<file path="config.mk">
export PLATFORM = ihp-sg13g2
export DESIGN_NAME = eru32_err_monitor
export DESIGN_NICKNAME = d
export VERILOG_FILES = /design/src/rtl/eru32_err_monitor.sv
export SDC_FILE = /design/constraint.sdc
export NUM_CORES = 1
export LEC_CHECK = 0
export BUFFER_PORTS_ARGS = -buffer_cell sg13g2_buf_4
export CAP_MARGIN = 10
export CORE_ASPECT_RATIO = 1.2
export CORE_MARGIN = 20
export CORE_UTILIZATION = 50
export CTS_BUF_LIST = sg13g2_buf_2 sg13g2_buf_4 sg13g2_buf_8
export CTS_CLUSTER_DIAMETER = 30
export CTS_CLUSTER_SIZE = 7
export DETAILED_ROUTE_END_ITERATION = 10
export PLACE_DENSITY = 0.8
export RECOVER_POWER = 50
export SLEW_MARGIN = 20
export SYNTH_ARGS = -nofsm -noshare
export SYNTH_HDL_FRONTEND = slang
export SYNTH_SLANG_ARGS = --single-unit
</file>
<file path="constraint.sdc">
create_clock -name clk -period 2.4 [get_ports clk]
set_input_delay 0.36 -clock clk [delete_from_list [all_inputs] [get_ports clk]]
set_output_delay 0.36 -clock clk [all_outputs]
set_load 0.05 [all_outputs]
</file>
<file path="src/rtl/eru32_err_monitor.sv">
// Error-characterisation stage for the approximate block carry-select adder.
// Compares approx_sum to the exact sum and reports per-window error statistics.
module eru32_err_monitor #(
    parameter int WIDTH    = 32,
    parameter int WIN_LOG2 = 10,
    parameter int ACC_W    = 48
) (
    input  logic               clk,
    input  logic               rst,
    input  logic               start,
    input  logic               in_valid,
    output logic               in_ready,
    input  logic [WIDTH-1:0]   a,
    input  logic [WIDTH-1:0]   b,
    input  logic [WIDTH:0]     approx_sum,
    output logic               busy,
    output logic               res_valid,
    input  logic               res_ready,
    output logic [WIN_LOG2:0]  err_count,
    output logic [ACC_W-1:0]   ed_sum,
    output logic [WIDTH:0]     ed_max
);

    localparam int STAGES = 2;
    localparam logic [WIN_LOG2:0] WIN  = {1'b1, {WIN_LOG2{1'b0}}};
    localparam logic [WIN_LOG2:0] LAST = {1'b0, {WIN_LOG2{1'b1}}};
    localparam logic [WIN_LOG2:0] ONE  = {{WIN_LOG2{1'b0}}, 1'b1};

    typedef enum logic [1:0] {IDLE, RUN, DRAIN, REPORT} state_t;

    typedef struct packed {
        logic [WIDTH:0] exact;
        logic [WIDTH:0] approx;
    } s1_t;

    state_t              state, state_nxt;
    logic [WIN_LOG2:0]   cnt;
    logic                accept, clr;
    logic [STAGES:1]     vld_pipe;
    s1_t                 s1;
    logic [WIDTH:0]      ed_nxt, ed2;
    logic [ACC_W:0]      sum_ext;

    assign accept = in_valid & in_ready;

    always_comb begin
        state_nxt = state;
        in_ready  = 1'b0;
        busy      = 1'b0;
        res_valid = 1'b0;
        clr       = 1'b0;
        case (state)
            IDLE: begin
                if (start) begin
                    clr       = 1'b1;
                    state_nxt = RUN;
                end
            end
            RUN: begin
                busy     = 1'b1;
                in_ready = (cnt != WIN);
                if (in_valid && in_ready && cnt == LAST)
                    state_nxt = DRAIN;
            end
            DRAIN: begin
                busy = 1'b1;
                if (vld_pipe == '0)
                    state_nxt = REPORT;
            end
            REPORT: begin
                busy      = 1'b1;
                res_valid = 1'b1;
                if (res_ready)
                    state_nxt = IDLE;
            end
            default: state_nxt = IDLE;
        endcase
    end

    always_ff @(posedge clk) begin
        if (rst) begin
            state    <= IDLE;
            cnt      <= '0;
            vld_pipe <= '0;
        end else begin
            state    <= state_nxt;
            vld_pipe <= {vld_pipe[STAGES-1:1], accept};
            if (clr)
                cnt <= '0;
            else if (accept)
                cnt <= cnt + ONE;
        end
    end

    // Datapath registers only move on valid data; their valid bits gate all use.
    always_ff @(posedge clk) begin
        if (accept) begin
            s1.exact  <= {1'b0, a} + {1'b0, b};
            s1.approx <= approx_sum;
        end
        if (vld_pipe[1])
            ed2 <= ed_nxt;
    end

    assign ed_nxt  = (s1.exact >= s1.approx) ? s1.exact - s1.approx
                                             : s1.approx - s1.exact;
    assign sum_ext = {1'b0, ed_sum} + {{(ACC_W-WIDTH){1'b0}}, ed2};

    always_ff @(posedge clk) begin
        if (rst || clr) begin
            err_count <= '0;
            ed_sum    <= '0;
            ed_max    <= '0;
        end else if (vld_pipe[STAGES]) begin
            if (ed2 != '0)
                err_count <= err_count + ONE;
            ed_sum <= sum_ext[ACC_W] ? {ACC_W{1'b1}} : sum_ext[ACC_W-1:0];
            if (ed2 > ed_max)
                ed_max <= ed2;
        end
    end

endmodule

</file>
# [After elaboration in Yosys (flattened, before gate mapping)]
# Cells that the tools add are included.
[classes] addsub=6 n_lt_le_gt_ge=2 eq_ne=9 n_mux=12 bitwise_logic=1 n_reduce_logical=11
[op_table] operator="subtractor 33 bit" n=2
[op_table] operator="adder 48 x 33 -> 49 bit" n=1
[op_table] operator="two-way mux 48 bit" n=1
[op_table] operator="adder 32 x 32 -> 33 bit" n=1
[op_table] operator=">= comparator 33 bit" n=1
[op_table] operator="> comparator 33 bit" n=1
[op_table] operator="two-way mux 33 bit" n=1
[op_table] operator="nonzero test 33 bit" n=1
[op_table] operator="adder 11 x 1 -> 11 bit (second input constant)" n=2
[op_table] operator="== test 11 x 10 -> 1 bit (second input constant)" n=1
[op_table] operator="!= test 11 bit (second input constant)" n=1
[op_table] operator="two-way mux 2 bit" n=4
[op_table] operator="!= test 2 bit (second input constant)" n=4
[op_table] operator="one-hot mux 2 bit (4 select lines)" n=1
[op_table] operator="two-way mux 1 bit" n=5
[op_table] operator="== test 2 bit (second input constant)" n=2
[op_table] operator="zero test 2 bit" n=2
[op_table] operator="AND reduction 2 bit" n=2
[op_table] operator="AND reduction 4 bit" n=1
[op_table] operator="OR reduction 3 bit" n=1
[op_table] operator="== test 2 x 1 -> 1 bit (second input constant)" n=1
[op_table] operator="logical AND 1 bit" n=2
[op_table] operator="OR reduction 2 bit" n=1
[op_table] operator="AND 1 bit" n=1
[op_table] operator="logical OR 1 bit" n=1
[totals] regBits=206 out_inout_bits=95 elab_cells=50

# [Longest topological paths before layout]
# Gate-level depths: netlist (run 1).
[depth] ltp_word=5 ltp_mapped=19 depth_no_buf=13

# [Worst setup path before layout (run 1)]
# Ideal clock, no wire load.
[synth_timing] path_type="register to register" start="register ed_sum[5]" end="register ed_sum[27]" t_arrival_ns=2.297 setup_slack_ns=-0.017 path_stages_with_launch=19 synth_period_minus_slack_ns=2.417 cell_sequence="dfrbpq_1 > buf_8 > a22oi_1 > o21ai_1 > a221oi_1 > a221oi_1 > buf_2 > or3_1 > buf_8 > nand3_1 > a21oi_2 > a221oi_1 > or4_1 > buf_4 > a21oi_2 > buf_8 > or3_1 > a21o_1 > and4_1"
[synth_between] elab_chain_cells=2
[synth_lines] item="from (decl)" line="20" source="output logic [ACC_W-1:0] ed_sum,"
[synth_lines] item="from (signal assigned)" line="117" source="ed_sum <= sum_ext[ACC_W] ? {ACC_W{1'b1}} : sum_ext[ACC_W-1:0];"
[synth_lines] item="adder 48 x 33 -> 49 bit" line="107" source="assign sum_ext = {1'b0, ed_sum} + {{(ACC_W-WIDTH){1'b0}}, ed2};"
[synth_lines] item="two-way mux 48 bit" line="117"
# Every way passes these cells.
# A chain may end at the register's enable or synchronous reset.

# [Worst setup path in the final report (run 1)]
[layout_timing] start="register ed_sum[4]" end="register ed_sum[46]"
# The elaborated chain is that of the path after synthesis.

==> results by group, run 1 <==
Placement
  • Placed Cells: 2833
  • GP Congestion: 0.576
  • DP Wirelength: 58.3 mm
  • Number of port buffers: 196

Synthesis
  • Avg Inst Size Synth: 13.3 µm²
  • Share of the synthesized area in the top cell type: 31.5%
  • Netlist Area Pre-Place: 32000 µm²
  • Synth top area cells: dfrbpq_1 32%, o21ai_1 7.2%, xnor2_1 6.0%
  • Warning count from the yosys run: 1
  • Synth cell types: 40
  • Main synth FF type: dfrbpq_1
  • Yosys reg bits: 206
  • Yosys top cell by area: dfrbpq_1
  • Gate Count Post-Synth: 2406
  • Sequential-to-total area share from yosys stat: 31.5%
  • Most numerous cell in the Yosys netlist: o21ai_1
  • Top cells by count, synth: 255 x o21ai_1, 207 x nor2_1, 206 x dfrbpq_1, 204 x nand2_1, 189 x buf_1

Floorplan
  • Die area: 86000 µm²
  • Tapcell count: 0
  • Row cnt: 72
  • Initial Util: 51.0%
  • Core ar.: 62800 µm²
  • IO Pins: 197
  • Die height: 317 µm
  • Die width: 271 µm

Global route
  • Initial antenna violation count: 0
  • Vias in the first global route: 17100
  • Global route overflow: 0
  • Largest net degree at the start of global routing: 9
  • Total GRT Usage: 10.4%
  • First-pass GRT wire length: 110 mm

Cells and area
  • Synthesis-to-layout area growth: 18.2%
  • N_diodes: 0
  • Layout cell share with drive strength beyond 1: 10.7%
  • Final core utilization: 60.2%
  • Fillers: 3444
  • Fin nets: 3017
  • Layout Cells excl Fill: 2956

Power
  • P per Cell Area: 392 nW/µm²
  • Final Power: 14.8 mW
  • Leak: 1770 nW
  • Worst VDD drop: 19100 µV

Flow run
  • Max Cap Viol: 0

Timing
  • Crit path time final: 2360 ps
  • Setup-failing EPs final: 0
  • Max-fanout violation count: 0
  • Max Slew Vio Count: 0
  • Least-Margin Pin Slew: 627 ps
  • Rel. slew slack: 75.0%
  • RSZ-0062 raised after global routing: true
  • Clock skew: 13.8 ps
  • Crit share post-route: 98.2%
  • Final hold violation count: 0
  • Peak Freq: 424 MHz

Min path
  • Hold Path Depth: 2
  • Type of the most critical hold path: in2reg

Clocking
  • Clock tree sinks: 206
  • Hold Buf Count CTS: 0
  • TritonCTS clock tree: built
  • H-tree depth: 3
  • TritonCTS Buffers: 61
  • Skew-Pair Late Insertion Delay: 300 ps
  • Reg clk slew, reported paths: 30 ps
  • Root Buffer: buf_8
  • Max Buffers Root-to-Sink: 3

Detailed routing
  • DR WL/cell: 23.8 µm
  • Routed vias: 17800
  • DRT iter0 DRCs: 1203
  • # DRC: 0
  • DR pass1 iterations: 5
  • Total Wirelength: 70.4 mm
  • DR vias/cell: 6.03
  • Routed Antenna Nets: 0

Critical path
  • Crit path DAT: 2520 ps
  • Worst EP required: 2570 ps
  • Crit start category: flop
  • CP max FO: 5
  • Reg2Reg Depth: 16
  • Crit. End Element: flop
  • CP Class: reg2reg

Run status
  • Status: completed
## through the flow
stage	hold WS, ps	worst slack (ps)	area [µm²]	setup TNS [ps]
final	227	43.6	37900	0
after global routing	182	-89.9	37900	-1600
after CTS	196	10.3	38000	0
after detailed placement	297	-37.4	36000	-340
after global placement	286	43.6	36000	0
after floorplan	270	56.0	33500	0
## cell families after synthesis
| group | synth area share, % |
|---|---|
| AOI/OAI and AO/OA | 18.8 |
| xor gates and xnor gates | 8.70 |
| DFF | 31.5 |
| buffers and inverters | 10.8 |
| and+or+nand+nor | 24.4 |
| other | 0.0227 |
| muxes | 5.78 |
## layout make-up
type	count	area, µm²	share of cell area (%)
clock buffers	73	1710	4.51
clock inverters	31	252	0.666
inverters	133	728	1.92
multi-input cells	1787	18600	49.0
flip-flops and latches	206	10100	26.7
tie cells	206	1500	3.95
repair buffers	520	5000	13.2
## worst max-delay path, stage by stage (launching register included)
cell	delay, ps
dfrbpq_1	230
nor2_1	70
nor3_1	130
a22oi_1	140
buf_2	120
o21ai_1	120
or3_1	150
nand3_1	150
a21oi_2	130
a221oi_1	80
or4_1	240
buf_1	90
a21oi_2	110
buf_2	130
nand4_1	130
xor2_1	140
a21oi_2	80
## layer usage
layer / vias to the layer above / global-route usage (%) / wire [µm]
Metal1: 9117 / - / -
Metal2: 7942 / 26.8 / 37000
Metal3: 743 / 15.4 / 28800
Metal4: 8 / 0.651 / 4520
Metal5: - / 0 / 59
## sequential cells by signal (all words and copies together), names as in the netlist
signal	flops
ed2	33
state	2
ed_sum	48
err_count	11
cnt	11
vld_pipe	2
ed_max	33
s1	66
## power by group
| group | internal, mW | switching (mW) |
|---|---|---|
| combinational | 2.33 | 3.18 |
| clock | 2.28 | 1.22 |
| sequential | 5.36 | 0.455 |
| total | 9.97 | 4.85 |
## layout by cell type (no fill, tap or decap), types with 33 or more instances in the layout
cell,netlist,layout
nor2b_1,61,59
nand2_1,204,203
nor3_1,49,48
nand3_1,59,59
tiehi,1,206
inv_1,131,142
a21oi_1,177,170
nand2b_1,72,72
dfrbpq_1,206,194
buf_4,16,134
or2_1,34,34
o21ai_1,255,255
buf_1,189,348
nor4_1,34,33
xor2_1,59,59
a21o_1,52,52
nor2_1,207,205
a221oi_1,73,73
mux2_1,100,100
buf_8,16,85
and2_1,96,96
xnor2_1,133,133
## path summary, 6_finish.rpt
| check | slack (ps) | startpoint | to |
|---|---|---|---|
| setup / recovery | 40 | ed_sum[4] | ed_sum[46] |
| hold / removal | 230 | rst | vld_pipe[2] |
| setup reg to reg | 40 | ed_sum[4] | ed_sum[46] |
| hold reg to reg | 300 | s1[39] | s1[39] |
## timing repair
item,4_1_cts,5_1_grt
resized for setup,2,47
pin swaps,4,59
setup buffers,2,17
endpoints found under the setup margin,17,106
(Power assumes the default switching activity.)
==> run 2: changes to the inputs <==
--- a/config.mk
+++ b/config.mk
@@ -7,14 +7,14 @@
 export LEC_CHECK = 0
 export BUFFER_PORTS_ARGS = -buffer_cell sg13g2_buf_4
 export CAP_MARGIN = 10
-export CORE_ASPECT_RATIO = 1.2
+export CORE_ASPECT_RATIO = 1.4
 export CORE_MARGIN = 20
-export CORE_UTILIZATION = 50
+export CORE_UTILIZATION = 30
 export CTS_BUF_LIST = sg13g2_buf_2 sg13g2_buf_4 sg13g2_buf_8
 export CTS_CLUSTER_DIAMETER = 30
 export CTS_CLUSTER_SIZE = 7
 export DETAILED_ROUTE_END_ITERATION = 10
-export PLACE_DENSITY = 0.8
+export PLACE_DENSITY = 0.55
 export RECOVER_POWER = 50
 export SLEW_MARGIN = 20
 export SYNTH_ARGS = -nofsm -noshare
==> results by group, run 2 (synthesis gave the netlist of run 1 again) <==
Power
  • Worst VDD drop: 15500 µV (-19%)
  • Comb pwr share: 36.7% (-0.5 points)
  • Clock Power Share: 26.3% (+2.7 points)
  • P per Cell Area: 401 nW/µm² (+2.3%)
  • Sw frac: 32.4% (-0.33 points)
  • Switching pwr: 5.07 mW (+4.4%)
  • Internal power: 10.6 mW (+6.0%)
  • Leak: 4310 nW (+140%)
  • Reg power frac: 37.0% (-2.2 points)

Placement
  • GP Congestion: 0.516 (-10%)
  • DP Wirelength: 66.0 mm (+13%)
  • Number of port buffers: 196 (unchanged)
  • Pre-CTS WS: -79.8 ps (-42.5 ps)

Clocking
  • Reg clk slew, reported paths: 30 ps (about the same)
  • Root Buffer: buf_8
  • TritonCTS clock tree: built
  • Clock tree sinks: 206 (unchanged)
  • TritonCTS Buffers: 80 (+31%)
  • Hold Buf Count CTS: 0 (unchanged)
  • H-tree depth: 4 (+1)
  • Max Buffers Root-to-Sink: 3 (unchanged)
  • Skew-Pair Late Insertion Delay: 340 ps (+40 ps)

Min path
  • Type of the most critical hold path: in2reg
  • Hold Path Depth: 2 (unchanged)

Global route
  • Vias in the first global route: 17300 (+0.93%)
  • Initial antenna violation count: 0 (unchanged)
  • Global route overflow: 0 (unchanged)
  • Grt peak-use layer: Metal2
  • Metal2 Track Usage GR: 19.4% (-7.4 points)
  • Fraction of Metal3 tracks used by global routing: 10.9% (-4.5 points)
  • Global Route Metal4 Usage: 0.414% (-0.24 points)
  • First-pass GRT wire length: 118 mm (+7.9%)
  • Total GRT Usage: 7.48% (-2.9 points)
  • Largest net degree at the start of global routing: 17 (+8)

Detailed routing
  • # DRC: 0 (unchanged)
  • Routed Antenna Nets: 0 (unchanged)
  • Total Wirelength: 78.7 mm (+12%)
  • DR pass1 iterations: 7 (+2)
  • DR vias/cell: 5.80 (-3.7%)
  • DR WL/cell: 25.7 µm (+7.9%)
  • Routed vias: 17800 (-0.25%)
  • DRT iter0 DRCs: 1038 (-14%)

Cells and area
  • Max FFs per register: 66 (unchanged)
  • Largest Register: s1
  • Synthesis-to-layout area growth: 21.8%
  • Largest regs: s1: 66 flops, ed_sum: 48 flops
  • N_diodes: 0 (unchanged)
  • Layout cell share with drive strength beyond 1: 11.9% (+1.2 points)
  • Final core utilization: 37.0% (-23 points)
  • Fin nets: 3120 (+3.4%)
  • Commonest non-fill, non-tap cell in the layout: buf_1
  • Commonest non-fill, non-tap cells in the layout: 414 x buf_1, 255 x o21ai_1, 206 x tiehi

Run status
  • Failing checks: max-fanout violations
  • Status: finished with violations

Critical path
  • Crit start category: flop
  • Reg2Reg Depth: 15 (-1)
  • CP max FO: 7 (+2)
  • Crit path DAT: 2570 ps (+50 ps)
  • Worst EP required: 2590 ps (+20 ps)
  • Crit. End Element: flop
  • CP Class: reg2reg

Floorplan
  • Core ar.: 105000 µm² (+68%)
  • IO Pins: 197 (unchanged)
  • Die height: 427 µm (+34%)
  • Tapcell count: 0 (unchanged)
  • Initial Util: 30.4% (-21 points)
  • Die area: 135000 µm² (+57%)
  • Row cnt: 101 (+40%)
  • Die width: 316 µm (+17%)

Timing
  • Peak Freq: 420 MHz (-1.1%)
  • Fin Setup TNS: 0 ps (unchanged)
  • Crit share post-route: 99.3% (+1.1 points)
  • Hold Slack: 191 ps (-35.7 ps)
  • Rel. slew slack: 78.0% (+3.0 points)
  • Least-Margin Pin Slew: 552 ps (-75.2 ps)
  • RSZ-0062 raised after global routing: true
  • Clock skew: 10.9 ps (-2.84 ps)
  • Crit path time final: 2380 ps (+26.1 ps)
  • Setup-failing EPs final: 0 (unchanged)
  • Max Slew Vio Count: 0 (unchanged)
  • Max-fanout violation count: 1 (+1)
  • Final hold violation count: 0 (unchanged)
  • Worst setup margin: 17.4 ps (-26.1 ps)

Flow run
  • Max Cap Viol: 0 (unchanged)
[run 2: cell types whose count changed in the layout (fill, tap and decap cells not counted), sizes merged]
cell | before | now
inv | 164 | 171
buf | 593 | 693
[run 2: cell type report]
class	count	area (µm²)
Multi-Input combinational cell	1787	18600
Timing Repair Buffer	604	5700
Tie cell	206	1500
Clock buffer	89	2100
Fill cell	7013	66300
Clock inverter	38	252
Sequential cell	206	10100
Inverter	133	728
[run 2: critical path: stages (launching register included)]
cell,delay [ps]
dfrbpq_2,220
a22oi_1,80
o21ai_1,170
a21oi_1,120
a221oi_1,250
or3_1,180
nand3_1,80
buf_2,120
a21oi_2,70
a221oi_1,60
or4_1,240
a21oi_2,120
buf_8,120
nor2_2,100
buf_4,130
a221oi_1,160
[run 2: stage by stage]
step	cell area [µm²]	power (mW)	instances
floorplan	33500	9.89	2611
global placement	36700	11.3	2904
detailed placement	36700	11.4	2904
CTS	39100	15.6	3038
global route	39000	16.6	3063
finish	39000	15.6	3063
[run 2: worst paths after layout]
path / startpoint / slack [ps] / endpoint
setup / recovery: ed2[6] / 20 / ed_sum[20]
hold / removal: rst / 190 / vld_pipe[2]
setup reg to reg: ed2[6] / 20 / ed_sum[20]
hold reg to reg: s1[58] / 310 / s1[58]
[run 2: power groups by stage]
stage                     registers, mW  clock network (mW)  logic (mW)
after floorplan                    5.51                   0        4.38
after global placement             5.81                   0        5.51
after detailed placement           5.83                   0        5.58
after CTS                          5.80                4.19        5.61
after global routing               5.87                4.39        6.36
final                              5.78                4.12        5.74
[run 2: what timing repair did]
| action | 4_1_cts | 5_1_grt |
|---|---|---|
| resized for setup | 4 | 55 |
| setup endpoints to repair | 39 | 112 |
| setup buffers | 7 | 26 |
| pin swaps | 10 | 66 |
[run 2: metal layers]
| metal | share of wire [%] | vias to the layer above | routed length, µm |
|---|---|---|---|
| Metal1 | - | 9337 | - |
| Metal2 | 55 | 7901 | 43300 |
| Metal3 | 40 | 528 | 31300 |
| Metal4 | 5.2 | 0 | 4130 |
| Metal5 | 0 | - | 0 |
==> run 3: changes to the inputs <==
--- a/config.mk
+++ b/config.mk
@@ -15,7 +15,6 @@
 export CTS_CLUSTER_SIZE = 7
 export DETAILED_ROUTE_END_ITERATION = 10
 export PLACE_DENSITY = 0.55
-export RECOVER_POWER = 50
 export SLEW_MARGIN = 20
 export SYNTH_ARGS = -nofsm -noshare
 export SYNTH_HDL_FRONTEND = slang
==> results by group, run 3 (synthesis gave the netlist of run 1 again) <==
Flow run
  • Max Cap Viol: 0 (unchanged)

Cells and area
  • Layout cell share with drive strength beyond 1: 14.1% (+2.3 points)
  • Synthesis-to-layout area growth: 23.4%
  • Commonest non-fill, non-tap cell in the layout: buf_1
  • Largest Register: s1
  • Commonest non-fill, non-tap cells in the layout: 344 x buf_1, 255 x o21ai_1, 212 x buf_4
  • Fin nets: 3120 (unchanged)
  • Largest regs: s1: 66 flops, ed_sum: 48 flops
  • N_diodes: 0 (unchanged)
  • Max FFs per register: 66 (unchanged)

Min path
  • Hold Path Depth: 2 (unchanged)
  • Hold Startpoint: rst
  • WHS Endpoint: vld_pipe[2]
  • Type of the most critical hold path: in2reg

Clocking
  • Reg clk slew, reported paths: 30 ps (about the same)
  • Clock tree sinks: 206 (unchanged)
  • Root Buffer: buf_8
  • H-tree depth: 4 (unchanged)
  • Skew-Pair Late Insertion Delay: 340 ps (about the same)
  • TritonCTS Buffers: 80 (unchanged)
  • TritonCTS clock tree: built
  • Hold Buf Count CTS: 0 (unchanged)
  • Max Buffers Root-to-Sink: 3 (unchanged)

Timing
  • Crit path time final: 2380 ps (-0.661 ps)
  • Final hold violation count: 0 (unchanged)
  • Crit share post-route: 99.2% (about the same)
  • Max-fanout violation count: 1 (unchanged)
  • Clock skew: 10.6 ps (-0.300 ps)
  • Fin Setup TNS: 0 ps (unchanged)
  • Setup-failing EPs final: 0 (unchanged)
  • Least-Margin Pin Slew: 523 ps (-29.2 ps)
  • Peak Freq: 420 MHz (about the same)
  • Worst setup margin: 18.1 ps (+0.661 ps)
  • Max Slew Vio Count: 0 (unchanged)
  • Rel. slew slack: 79.2% (+1.2 points)
  • RSZ-0062 raised after global routing: true

Floorplan
  • Core ar.: 105000 µm² (unchanged)
  • Initial Util: 30.4% (unchanged)
  • IO Pins: 197 (unchanged)
  • Tapcell count: 0 (unchanged)
  • Die height: 427 µm (unchanged)
  • Die area: 135000 µm² (unchanged)
  • Row cnt: 101 (unchanged)
  • Die width: 316 µm (unchanged)

Detailed routing
  • Routed vias: 17800 (+0.17%)
  • DRT iter0 DRCs: 1106 (+6.6%)
  • # DRC: 0 (unchanged)
  • DR pass1 iterations: 6 (-1)
  • DR WL/cell: 25.7 µm (about the same)
  • DR vias/cell: 5.81 (+0.17%)
  • Routed Antenna Nets: 0 (unchanged)
  • Total Wirelength: 78.7 mm (about the same)

Placement
  • Number of port buffers: 196 (unchanged)
  • DP Wirelength: 66.0 mm (unchanged)
  • Pre-CTS WS: -79.8 ps (unchanged)
  • GP Congestion: 0.516 (unchanged)

Critical path
  • CP Buf/Inv Count: 3 (unchanged)
  • Reg2Reg Depth: 15 (unchanged)
  • Crit path DAT: 2570 ps (about the same)
  • Critical path depth in cells: 15 (unchanged)
  • Worst R2R Setup Slack: 20 ps (about the same)
  • CP max FO: 7 (unchanged)
  • Worst EP required: 2590 ps (about the same)
  • Crit path cell chain: a22oi_1, o21ai_1, a21oi_1, a221oi_1, or3_1, nand3_1, buf_2, a21oi_2, a221oi_1, or4_1, a21oi_2, buf_8, nor2_2, buf_4, a221oi_1
  • Crit start category: flop
  • Reg-to-Reg Start: ed2[6]
  • Cell repeated most along the worst path: a221oi_1
  • CP delay by family, top: compound AO/OA/AOI/OAI gates
  • Crit. End Element: flop
  • Max stage delay cell, worst path: a221oi_1
  • CP Class: reg2reg
  • Worst reg2reg endpoint: ed_sum[20]
  • Max stage delay on crit path: 250 ps (about the same)

Global route
  • Vias in the first global route: 17300 (unchanged)
  • Total GRT Usage: 7.48% (unchanged)
  • Largest net degree at the start of global routing: 17 (unchanged)
  • Initial antenna violation count: 0 (unchanged)
  • Global route overflow: 0 (unchanged)
  • First-pass GRT wire length: 118 mm (unchanged)

Run status
  • Status: finished with violations
  • Failing checks: max-fanout violations

Power
  • Leak: 4300 nW (-0.26%)
  • P per Cell Area: 396 nW/µm² (-1.2%)
  • Worst VDD drop: 15600 µV (+0.83%)
## run 3: changes by cell type in the layout (fill, tap and decap cells not counted)
cell   delta
buf_1    -70
buf_4    +70
## run 3: how the worst max path moves through the flow
stage,start,endpoint,slack [ps]
after floorplan,ed_sum[1],ed_sum[27],60
after global placement,ed2[6],ed_sum[20],-20
after detailed placement,ed2[6],ed_sum[6],-80
after CTS,ed_sum[0],ed_sum[14],10
after global routing,ed2[6],ed_sum[46],-150
final,ed2[6],ed_sum[20],20
## run 3: repair_timing
item                                    in CTS  in global routing
endpoints found under the setup margin      39                112
resized for setup                            4                 55
pin swaps                                   10                 66
setup buffers                                7                 26
## run 3: routing by layer
metal | vias to the layer above | wire length [µm] | global-route usage [%]
Metal2 | 7889 | 43100 | 19.4
Metal5 | - | 58 | 0
Metal3 | 562 | 31300 | 10.9
Metal4 | 9 | 4240 | 0.414
Metal1 | 9336 | - | -
## run 3: area by class of cell
type / count / area (µm²)
tie: 206 / 1500
multi-input combinational: 1787 / 18600
inverter: 133 / 728
timing repair buffer: 604 / 6210
clock inverter: 38 / 252
fill: 6960 / 65800
sequential: 206 / 10100
clock buffer: 89 / 2100
## run 3: power by group
part           switching [mW]  internal [mW]  total (mW)
Clock                    1.35           2.77        4.12
Sequential              0.425           5.36        5.79
Combinational            3.30           2.44        5.74
Total                    5.07           10.6        15.7
## run 3: through the flow
| stage | hold slack (ps) | util (%) | power (mW) | area [µm²] | instances |
|---|---|---|---|---|---|
| final | 190 | 37.5 | 15.7 | 39500 | 3063 |
| after global routing | 128 | 37.5 | 16.6 | 39500 | 3063 |
| after CTS | 124 | 37.1 | 15.6 | 39100 | 3038 |
| after detailed placement | 318 | 34.8 | 11.4 | 36700 | 2904 |
| after global placement | 312 | 34.8 | 11.3 | 36700 | 2904 |
| after floorplan | 270 | - | 9.89 | 33500 | 2611 |
